**config.mk**
```make
export PLATFORM = asap7
export DESIGN_NAME = rob_id_allocator
export DESIGN_NICKNAME = d
export VERILOG_FILES = /design/src/rtl/rob_id_allocator.sv
export SDC_FILE = /design/constraint.sdc
export NUM_CORES = 1
export LEC_CHECK = 0
export BUFFER_PORTS_ARGS = -buffer_cell BUFx2_ASAP7_75t_R
export CORE_MARGIN = 1.5
export CORE_UTILIZATION = 35
export CORNER = TC
export DETAILED_ROUTE_END_ITERATION = 16
export GPL_TIMING_DRIVEN = 0
export SLEW_MARGIN = 25
export SYNTH_ARGS = -nofsm -noshare
export SYNTH_HDL_FRONTEND = slang
export SYNTH_SLANG_ARGS = --single-unit
```
**constraint.sdc**
```tcl
# times in ps, capacitances in fF
create_clock -name clock -period 320 [get_ports clock]
set_input_delay 32 -clock clock [delete_from_list [all_inputs] [get_ports clock]]
set_output_delay 32 -clock clock [all_outputs]
set_load 10 [all_outputs]
```
**src/rtl/rob_id_allocator.sv**
```systemverilog
// rob_id_allocator: issue-side ID allocator for the reorder buffer.
// Grants IDs to decode in program order, retires them in order on commit,
// and drops everything in flight on an exception flush. Occupancy is kept
// in an explicit counter so the pointers may wrap freely modulo 2^ID_W.
module rob_id_allocator #(
  parameter int NUM_ENTRIES = 8,
  parameter int ID_W        = 4,
  parameter int CNT_W       = $clog2(NUM_ENTRIES + 1)
) (
  input  logic             clock,
  input  logic             reset,
  input  logic             decode_req_valid,
  output logic             decode_req_ready,
  output logic             alloc_valid,
  output logic [ID_W-1:0]  alloc_id,
  input  logic             commit_valid,
  input  logic [ID_W-1:0]  commit_id,
  input  logic             flush,
  output logic             rob_full,
  output logic             rob_empty,
  output logic [CNT_W-1:0] rob_count,
  output logic [ID_W-1:0]  rob_oldest,
  output logic             commit_error
);

  // Parameter sanity: the ID space must be at least twice the buffer so a
  // flushed ID cannot be re-granted while a stale copy might still be seen.
  if (NUM_ENTRIES < 2 || (NUM_ENTRIES & (NUM_ENTRIES - 1)) != 0 ||
      (1 << ID_W) < 2 * NUM_ENTRIES) begin : g_param_check
    $error("rob_id_allocator: illegal NUM_ENTRIES/ID_W combination");
  end

  localparam logic [CNT_W-1:0] FULL_CNT = CNT_W'(NUM_ENTRIES);

  logic [ID_W-1:0]  tail;
  logic [ID_W-1:0]  head;
  logic [CNT_W-1:0] count;
  logic             error_flag;
  logic             legal_commit;
  logic             illegal_commit;

  // Status decode and zero-latency grant; flush blocks any grant this cycle.
  always_comb begin
    rob_full         = (count == FULL_CNT);
    rob_empty        = (count == '0);
    decode_req_ready = ~rob_full & ~flush;
    alloc_valid      = decode_req_valid & decode_req_ready;
    alloc_id         = tail;
    rob_count        = count;
    rob_oldest       = head;
    commit_error     = error_flag;
    // A commit during flush is discarded outright, legal or not.
    legal_commit     = commit_valid & ~flush & ~rob_empty & (commit_id == head);
    illegal_commit   = commit_valid & ~flush & (rob_empty | (commit_id != head));
  end

  // Pointer, occupancy and sticky error state; flush outranks alloc/commit.
  always_ff @(posedge clock or posedge reset) begin
    if (reset) begin
      tail       <= '0;
      head       <= '0;
      count      <= '0;
      error_flag <= 1'b0;
    end else if (flush) begin
      // tail keeps counting forward so flushed IDs are not reused soon.
      head  <= tail;
      count <= '0;
    end else begin
      if (alloc_valid) begin
        tail <= tail + ID_W'(1);
      end
      if (legal_commit) begin
        head <= head + ID_W'(1);
      end
      if (alloc_valid && !legal_commit) begin
        count <= count + CNT_W'(1);
      end else if (!alloc_valid && legal_commit) begin
        count <= count - CNT_W'(1);
      end
      if (illegal_commit) begin
        error_flag <= 1'b1;
      end
    end
  end

  // Pointer distance must always equal the occupancy counter.
  always @(posedge clock) begin
    if (!reset) begin
      assert ((tail - head) == ID_W'(count));
    end
  end

endmodule

```
==> out/metrics.yaml, run 1 <==
status:
  outcome: "finished clean"
placement:
  portBuffers: 25
  gp_congestion: 0.489
  place_hpwl_um: 224
  dpl_cell_area_um2: 17.8
timing:
  setup_viol: 0
  slew_headroom: 0.660
  setup_tns_ps: 0
  post-route-period-util: 0.941
  tightest_slew_ps: 109
  timing.hold.ws_ps: 10.1
  hold_viol: 0
  finalWorstPathRequiredPeriod_ps: 301
  rsz0062_at_grt: "false"
  clock_skew_ps: 3.32
  final_max_slew_viol_count: 0
  fmax_mhz: 3320
yosys:
  yosys_warnings: 1
  async_flop_share: 1.00
  synth_ff_type: "DFFASRHQNx1"
  ys_types: 29
  syn_inst: 102
  ys_seq_area_frac: 0.350
  synth_top_area_share: 0.350
  synth_top_cells_by_count: "INVx1, DFFASRHQNx1, OR3x1, XNOR2x2, AO21x1"
  synth.area.top_cells: "DFFASRHQNx1, XNOR2x2, INVx1"
  syn-cell-area_um2: 14.1
  synth.avg_cell_area_um2: 0.138
  synth_top_area_cell: "DFFASRHQNx1"
  yosysMostFrequentCell: "INVx1"
  ys_ff_latch: 13
grt:
  grt.overflow.total: 0
  grt_pass1_wl_um: 437
  grtUsageTotal: 0.0391
  grt_pass1_vias: 971
  grt_max_degree: 14
power:
  p_per_area_mw_per_mm2: 19400
  p_int_uw: 170
  clkPwrFrac: 0.078
  leakage_nw: 12.6
  seqPwrFrac: 0.245
  p_sw_uw: 180
  ir_drop_mv: 3.98
  p_comb_frac: 0.676
  p_sw_frac: 0.515
floorplanning:
  core_area_um2: 39.2
  initial_core_util: 0.359
  rows: 23
  ios: 26
  die_x_um: 9.35
  die-area_um2: 87.3
  die_h_um: 9.35
routing:
  routed_wl_um: 273
  drtPass1Iterations: 2
  dr.first_iter.drc_count: 16
  wire_per_inst_um: 1.44
  vias: 1009
  detail-route-antenna-nets: 0
  via_per_inst: 5.34
  route.detailed.drc: 0
clock_tree:
  cts_htree_levels: 1
  clk_latency_ps: 41
  cts_tree: "built"
  ctsResizeCount: 0
  clock-sinks: 13
  clockBufferDepth: 2
  clkTransAtPathRegs_ps: 24
  postCtsSetupBuffers: 0
  numCtsBuffers: 3
  cts_hold_repair.buffers: 0
  cts_root_buffer: "BUFx2"
setup_path:
  r2r_start: "rob_oldest[0]"
  critPathMaxStageDelay_ps: 88
  path_cells: "XNOR2x1 -> OR4x1 -> BUFx4f -> OR3x1 -> OA211x2 -> AOI21x1"
  path_class: "flop to flop"
  cp-end-kind: "flop"
  crit_arrival_ps: 326
  required_ps: 345
  crit_path_max_fanout: 10
  ff2ff_path_depth: 6
  r2r_setup_slack_ps: 19
  r2r_end: "rob_count[2]"
  start_kind: "flop"
  crit_slowest_cell: "DFFASRHQNx1"
finish:
  area_delta_synth_final_pct: 28.2
  nNetsFinal: 153
  diodes: 0
  design_area_um2: 18.1
  drive_gt1_frac: 0.434
run:
  cap_violations: 0
min_path:
  hp-class: "primary input to async pin"
-- kinds of logic (layout without fill, tap and decap cells) --
| logic type | after synthesis | after routing | synth area share |
|---|---|---|---|
| simple gates | 31 | 31 | 0.220 |
| other cells | 1 | 13 | 0.00310 |
| xor+xnor | 12 | 12 | 0.141 |
| flops | 13 | 13 | 0.350 |
| buf+inv | 24 | 53 | 0.110 |
| compound gates | 21 | 21 | 0.177 |
-- critical path, delay by kind of cell (launching register included) --
family,cells,cell delay [ps]
buffers and inverters,1,30
xor gates and xnor gates,1,32
AOI/OAI and AO/OA,2,51
DFF,1,88
and+or+nand+nor,2,81
-- state kept, by name, indices dropped and copies added, names as in the netlist --
register and count:
alloc_id 4, rob_count 4, rob_oldest 4, commit_error 1
-- metrics by stage --
step	cells	total power [mW]	utilization	worst slack [ps]
after detailed placement	185	0.326	0.453	14.4
final	189	0.350	0.461	18.9
after CTS	189	0.354	0.461	19.9
after global placement	185	0.325	0.453	14.5
after global routing	189	0.363	0.461	8.26
after floorplan	114	0.287	-	14.6
-- how the worst max path moves through the flow --
stage	slack [ps]	end	cells past startpoint	startpoint
global route	8	rob_count[2]	6	rob_oldest[0]
floorplan	15	rob_count[1]	6	rob_count[3]
detailed placement	14	rob_count[2]	6	rob_oldest[0]
CTS	20	rob_count[2]	6	rob_oldest[0]
finish	19	rob_count[2]	6	rob_oldest[0]
global placement	15	rob_count[2]	6	rob_oldest[0]
-- area by class of cell --
cell class / instances / area, um^2
fillers: 222 / 21.2
multi-input cells: 64 / 7.58
flip-flops and latches: 13 / 4.93
repair buffers: 25 / 1.82
well taps: 46 / 1.34
inverters: 18 / 0.802
plain buffers: 6 / 0.744
tie cells: 13 / 0.569
clock buffers: 4 / 0.292
-- per-layer routing --
metal,share of wire,up-vias,wire [um],GRT usage
M1,-,396,-,-
M2,0.37,545,102,0.0791
M3,0.48,53,132,0.0770
M4,0.099,15,27,0.0228
M5,0.037,0,10,0.0121
M6,0,0,0,0
M7,0,-,0,0
-- power by group through the flow --
stage                     registers (mW)  logic (mW)  clock network [mW]
final                             0.0859       0.237              0.0274
after detailed placement          0.0878       0.238                   0
after global routing              0.0873       0.246              0.0303
after CTS                         0.0864       0.239              0.0284
after floorplan                   0.0854       0.202                   0
after global placement            0.0875       0.237                   0
-- placed cells by master, fill, tap and decap left out --
cell / count
INVx2: 1
OR4x1: 2
NOR3x1: 2
AND2x2: 6
INVx1: 17
AO21x1: 7
AO211x2: 1
OR5x1: 2
OA21x2: 2
DFFASRHQNx1: 13
OR2x2: 1
TIEHIx1: 13
NAND2x1: 1
XNOR2x2: 8
OAI21x1: 2
AND3x1: 3
AND4x2: 1
OA211x2: 5
AOI211x1: 1
BUFx4f: 2
NOR2x1: 3
XNOR2x1: 4
NAND3x1: 1
AOI21x1: 2
OR3x1: 8
NOR2x2: 1
OA31x2: 1
BUFx6f: 3
BUFx2: 30
Note: power is estimated with default switching activity, not from simulation.
==> inputs of run 2 (changes only) <==
Settings changed: CTS_BUF_LIST set to BUFx8_ASAP7_75t_R BUFx16f_ASAP7_75t_R, CTS_CLUSTER_SIZE set to 20.
==> run 2 against run 1 <==
Effect of this change:
- setup slack gained 1.3 ps
- via count grew 0.40%
- clock skew shrank 1.8 ps
- clock-buffer cell count shrank 1
- fmax grew 0.45%
- die area is the same
- register-to-register slack is essentially flat
- first-iteration DRC count grew 6.3%
- non-clock buffer count is the same
- global-route usage is essentially flat
- sequential power grew 0.6%
- critical endpoint unchanged
==> out/metrics.yaml, run 2 (same netlist as run 1, synthesis figures left out) <==
status:
  outcome: "finished clean"
power:
  p_sw_frac: 0.489  # -0.0261
  leakage_nw: 13.0  # +3.7%
  p_comb_frac: 0.638  # -0.038
  p_sw_uw: 182  # +0.75%
  p_per_area_mw_per_mm2: 20300  # +4.5%
  p_int_uw: 190  # +12%
  seqPwrFrac: 0.232  # -0.013
  clkPwrFrac: 0.130  # +0.052
  ir_drop_mv: 4.93  # +24%
finish:
  seqCellArea_um2: 4.93  # unchanged
  fill_cells: 216  # -2.7%
  layout_commonest_cell: "BUFx2"
  area_delta_synth_final_pct: 30.2
  diodes: 0  # unchanged
  drive_gt1_frac: 0.427  # -0.00699
  utilization: 0.468  # +0.00706
  multiInputGateArea_um2: 7.58  # unchanged
  layout_common_cells: "BUFx2, INVx1, DFFASRHQNx1, TIEHIx1"
  nNetsFinal: 153  # unchanged
setup_path:
  crit_path_max_fanout: 10  # unchanged
  path_depth: 6  # unchanged
  critPathMaxStageDelay_ps: 85  # -3 ps
  cp-end-kind: "flop"
  crit_arrival_ps: 324  # about the same
  path_class: "flop to flop"
  required_ps: 345  # about the same
  setup.worst_path.start: "rob_oldest[0]"
  start_kind: "flop"
  path_cells: "XNOR2x1 -> OR4x1 -> BUFx4f -> OR3x1 -> OA211x2 -> AOI21x1"
  crit_end: "rob_count[2]"
  r2r_setup_slack_ps: 20  # about the same
  r2r_start: "rob_oldest[0]"
  path_buf_inv: 1  # unchanged
  cp_top_family: "flip-flops"
  ff2ff_path_depth: 6  # unchanged
  r2r_end: "rob_count[2]"
  crit_slowest_cell: "DFFASRHQNx1"
placement:
  place_hpwl_um: 224  # unchanged
  gp_congestion: 0.489  # unchanged
  portBuffers: 25  # unchanged
  place_worst_setup_slack_ps: 14.4  # unchanged
grt:
  grtUsageTotal: 0.0390  # -0.0000812
  grt_max_degree: 14  # unchanged
  grt_pass1_wl_um: 435  # -0.46%
  grt_pass1_vias: 964  # -0.72%
  grt.overflow.total: 0  # unchanged
routing:
  drtPass1Iterations: 2  # unchanged
  via_per_inst: 5.36  # +0.40%
  route.detailed.drc: 0  # unchanged
  wire_per_inst_um: 1.44  # -0.37%
  dr.first_iter.drc_count: 17  # +1
  m2_length_um: 100  # -2.0%
  highest_layer: "M5"
  vias: 1013  # +0.40%
  detail-route-antenna-nets: 0  # unchanged
  route.m3.wl_um: 131  # -0.76%
  m4_length_um: 30  # +11%
  routed_wl_um: 272  # -0.37%
clock_tree:
  ctsResizeCount: 0  # unchanged
  clockBufferDepth: 2  # unchanged
  clkTransAtPathRegs_ps: 12  # -11 ps
  cts_tree: "built"
  cts_root_buffer: "BUFx8"
  cts_hold_repair.buffers: 0  # unchanged
  cts_htree_levels: 1  # unchanged
  numCtsBuffers: 3  # unchanged
  clk_latency_ps: 43  # +2 ps
  postCtsSetupBuffers: 0  # unchanged
  clock-sinks: 13  # unchanged
run:
  cap_violations: 0  # unchanged
timing:
  setup_viol: 0  # unchanged
  rsz0062_at_grt: "false"
  clock_skew_ps: 1.55  # -1.77 ps
  post-route-period-util: 0.937  # -0.00419
  fin_ws_ps: 20.2  # +1.34 ps
  setup_tns_ps: 0  # unchanged
  timing.hold.ws_ps: 11.7  # +1.54 ps
  tightest_slew_ps: 108  # -0.679 ps
  hold_viol: 0  # unchanged
  slew_headroom: 0.663  # +0.00212
  finalWorstPathRequiredPeriod_ps: 300  # -1.34 ps
  final_max_slew_viol_count: 0  # unchanged
  fmax_mhz: 3340  # +0.45%
floorplanning:
  die_h_um: 9.35  # unchanged
  die_x_um: 9.35  # unchanged
  core_area_um2: 39.2  # unchanged
  initial_core_util: 0.359  # unchanged
  rows: 23  # unchanged
  die-area_um2: 87.3  # unchanged
  ios: 26  # unchanged
min_path:
  hp-class: "primary input to async pin"
run 2: cell count changes in the layout (fill, tap and decap cells not counted):
cell and delta:
BUFx2 -4, BUFx8 +3, INVx1 +1
run 2: stage by stage:
step | cell area (um^2) | power (mW) | std cells
after detailed placement | 17.8 | 0.326 | 185
after global routing | 18.4 | 0.384 | 189
final | 18.4 | 0.372 | 189
after global placement | 17.8 | 0.325 | 185
after CTS | 18.4 | 0.375 | 189
after floorplan | 14.6 | 0.287 | 114
run 2: worst min path at each step:
stage,start,to,slack [ps]
6_report,reset,alloc_id[3],12
5_1_grt,reset,alloc_id[3],15
4_1_cts,reset,alloc_id[3],13
3_5_place_dp,reset,alloc_id[3],61
3_3_place_gp,reset,alloc_id[1],61
2_1_floorplan,reset,alloc_id[0],38
run 2: routing by layer:
metal  global-route usage  up-vias
M4                 0.0228       15
M7                      0        -
M1                      -      396
M3                 0.0777       57
M5                 0.0121        0
M2                 0.0779      545
M6                      0        0
run 2: layout make-up:
cell class              instances  share of cell area
tie cells                      13              0.0310
inverters                      18              0.0437
plain buffers                   6              0.0405
clock inverters                 1             0.00238
well taps                      46              0.0731
flip-flops and latches         13               0.268
multi-input cells              64               0.413
repair buffers                 25              0.0993
clock buffers                   3              0.0286
run 2: power by group through the flow:
| stage | Clock [mW] | Combinational (mW) | Sequential, mW |
|---|---|---|---|
| floorplan | 0 | 0.202 | 0.0854 |
| global placement | 0 | 0.237 | 0.0875 |
| detailed placement | 0 | 0.238 | 0.0878 |
| CTS | 0.0490 | 0.239 | 0.0869 |
| global route | 0.0509 | 0.246 | 0.0878 |
| finish | 0.0483 | 0.237 | 0.0864 |
run 2: worst reg2reg max path: cells and delay by family, from the launching register on:
family | cells | stage delay (ps)
flops | 1 | 85
simple gates | 2 | 84
compound gates | 2 | 51
xor+xnor | 1 | 32
buf+inv | 1 | 30
==> inputs of run 3 (changes only) <==
Settings changed: CORE_ASPECT_RATIO set to 0.8.
==> run 3 against run 2 <==
Effect of this change:
- sequential cell count unchanged
- global-route usage increased by 0.26 points
- via count is 0.59% lower
- core utilization up 0.81 points
- fmax barely moved
- hold slack improved by 0.87 ps
- sequential share of layout area rose by 0.26 points
- first-iteration DRC count decreased by 71%
- critical endpoint unchanged
==> out/metrics.yaml, run 3 (same netlist as run 1, synthesis figures left out) <==
status:
  outcome: "finished clean"
placement:
  place_inst: 179  # -3.2%
  portBuffers: 25  # unchanged
  place_hpwl_um: 228  # +1.9%
  gp_congestion: 0.480  # -1.8%
timing:
  rsz0062_at_grt: "false"
  final_max_slew_viol_count: 0  # unchanged
  setup_tns_ps: 0  # unchanged
  fmax_mhz: 3340  # about the same
  timing.hold.ws_ps: 12.5  # +0.867 ps
  hold_viol: 0  # unchanged
  finalWorstPathRequiredPeriod_ps: 300  # -0.0130 ps
  slew_headroom: 0.651  # -0.0118
  tightest_slew_ps: 112  # +3.78 ps
  post-route-period-util: 0.937  # about the same
  setup_viol: 0  # unchanged
  clock_skew_ps: 1.23  # -0.313 ps
floorplanning:
  die_h_um: 8.68  # -7.2%
  die-area_um2: 87.6  # +0.27%
  initial_core_util: 0.369  # +0.00974
  rows: 20  # -13%
  die_x_um: 10.1  # +8.0%
  ios: 26  # unchanged
  core_area_um2: 38.2  # -2.6%
setup_path:
  path_buf_inv: 1  # unchanged
  r2r_setup_slack_ps: 20  # about the same
  crit_slowest_cell: "DFFASRHQNx1"
  cp_top_family: "flip-flops"
  required_ps: 345  # about the same
  path_class: "flop to flop"
  start_kind: "flop"
  path_cells: "XNOR2x1 -> OR4x1 -> BUFx4f -> OR3x1 -> OA211x2 -> AOI21x1"
  ff2ff_path_depth: 6  # unchanged
  r2r_end: "rob_count[2]"
  crit_arrival_ps: 325  # about the same
  r2r_start: "rob_oldest[0]"
  crit_path_max_fanout: 10  # unchanged
  cp-end-kind: "flop"
  critPathMaxStageDelay_ps: 85  # about the same
power:
  p_per_area_mw_per_mm2: 20500  # +1.3%
  clkPwrFrac: 0.133  # +0.003
  ir_drop_mv: 3.87  # -22%
  leakage_nw: 13.0  # unchanged
  p_sw_frac: 0.490  # +0.00160
  seqPwrFrac: 0.232  # about the same
  finalPower_uw: 373  # +0.31%
  p_sw_uw: 183  # +0.64%
  p_comb_frac: 0.635  # -0.003
  p_int_uw: 190  # unchanged
routing:
  route.detailed.drc: 0  # unchanged
  m2_length_um: 117  # +17%
  m4_length_um: 22  # -27%
  dr.first_iter.drc_count: 5  # -12
  wire_per_inst_um: 1.56  # +8.2%
  drtPass1Iterations: 2  # unchanged
  route.m3.wl_um: 132  # +0.76%
  vias: 1007  # -0.59%
  via_per_inst: 5.50  # +2.7%
  routed_wl_um: 285  # +4.8%
  detail-route-antenna-nets: 0  # unchanged
finish:
  instances_no_fill: 183  # -3.2%
  layout_common_cells: "BUFx2, INVx1, DFFASRHQNx1, TIEHIx1"
  multiInputGateArea_um2: 7.58  # unchanged
  fill_cells: 202  # -6.5%
  nNetsFinal: 153  # unchanged
  diodes: 0  # unchanged
  utilization: 0.476  # +0.00810
  area_delta_synth_final_pct: 29.0
  layout_commonest_cell: "BUFx2"
  drive_gt1_frac: 0.427  # unchanged
  seqCellArea_um2: 4.93  # unchanged
clock_tree:
  clockBufferDepth: 2  # unchanged
  ctsResizeCount: 0  # unchanged
  numCtsBuffers: 3  # unchanged
  clock-sinks: 13  # unchanged
  clk_latency_ps: 43  # about the same
  cts_tree: "built"
  postCtsSetupBuffers: 0  # unchanged
  clkTransAtPathRegs_ps: 13  # about the same
  cts_hold_repair.buffers: 0  # unchanged
  cts_root_buffer: "BUFx8"
  cts_htree_levels: 1  # unchanged
run:
  cap_violations: 0  # unchanged
grt:
  grt_pass1_wl_um: 469  # +7.8%
  grtUsageTotal: 0.0416  # +0.00259
  grt_max_degree: 14  # unchanged
  grt_pass1_vias: 980  # +1.7%
  grt.overflow.total: 0  # unchanged
min_path:
  hp-class: "primary input to async pin"
-- run 3: cell counts in the layout (fill, tap and decap cells not counted) --
Identical to the previous run, type by type.
-- run 3: worst max path at each step --
stage | start | endpoint | slack (ps) | depth (start not counted)
final | rob_oldest[0] | rob_count[2] | 20 | 6
after global routing | rob_oldest[0] | rob_count[2] | 15 | 6
after detailed placement | rob_oldest[0] | rob_count[2] | 16 | 6
after global placement | rob_oldest[0] | rob_count[2] | 16 | 6
after CTS | rob_oldest[0] | rob_count[2] | 22 | 6
after floorplan | rob_count[3] | rob_count[1] | 15 | 6
-- run 3: per-stage QoR --
stage | instance area (um^2) | worst slack (ps)
after floorplan | 14.6 | 14.6
after global placement | 17.6 | 16.0
after detailed placement | 17.6 | 15.8
after CTS | 18.2 | 22.1
after global routing | 18.2 | 15.3
final | 18.2 | 20.2
-- run 3: cell type report --
| cell class | instances | area share |
|---|---|---|
| buffer | 6 | 0.0409 |
| tap | 40 | 0.0642 |
| multi-input combinational | 64 | 0.417 |
| clock buffer | 3 | 0.0289 |
| timing repair buffer | 25 | 0.100 |
| tie | 13 | 0.0313 |
| sequential | 13 | 0.271 |
| inverter | 18 | 0.0441 |
| clock inverter | 1 | 0.00241 |
-- run 3: power groups by stage --
stage / clock network, mW / registers, mW / logic, mW
after global routing: 0.0518 / 0.0876 / 0.246
final: 0.0495 / 0.0865 / 0.237
after floorplan: 0 / 0.0854 / 0.202
after global placement: 0 / 0.0873 / 0.237
after CTS: 0.0495 / 0.0867 / 0.239
after detailed placement: 0 / 0.0876 / 0.238
-- run 3: metal layers --
layer  global-route usage  part of all wire  vias to the layer above
M2                 0.0924              0.41                      547
M1                      -                 -                      398
M5                 0.0133             0.042                        0
M3                 0.0770              0.46                       46
M7                      0                 0                        -
M4                 0.0225             0.077                       16
M6                      0                 0                        0
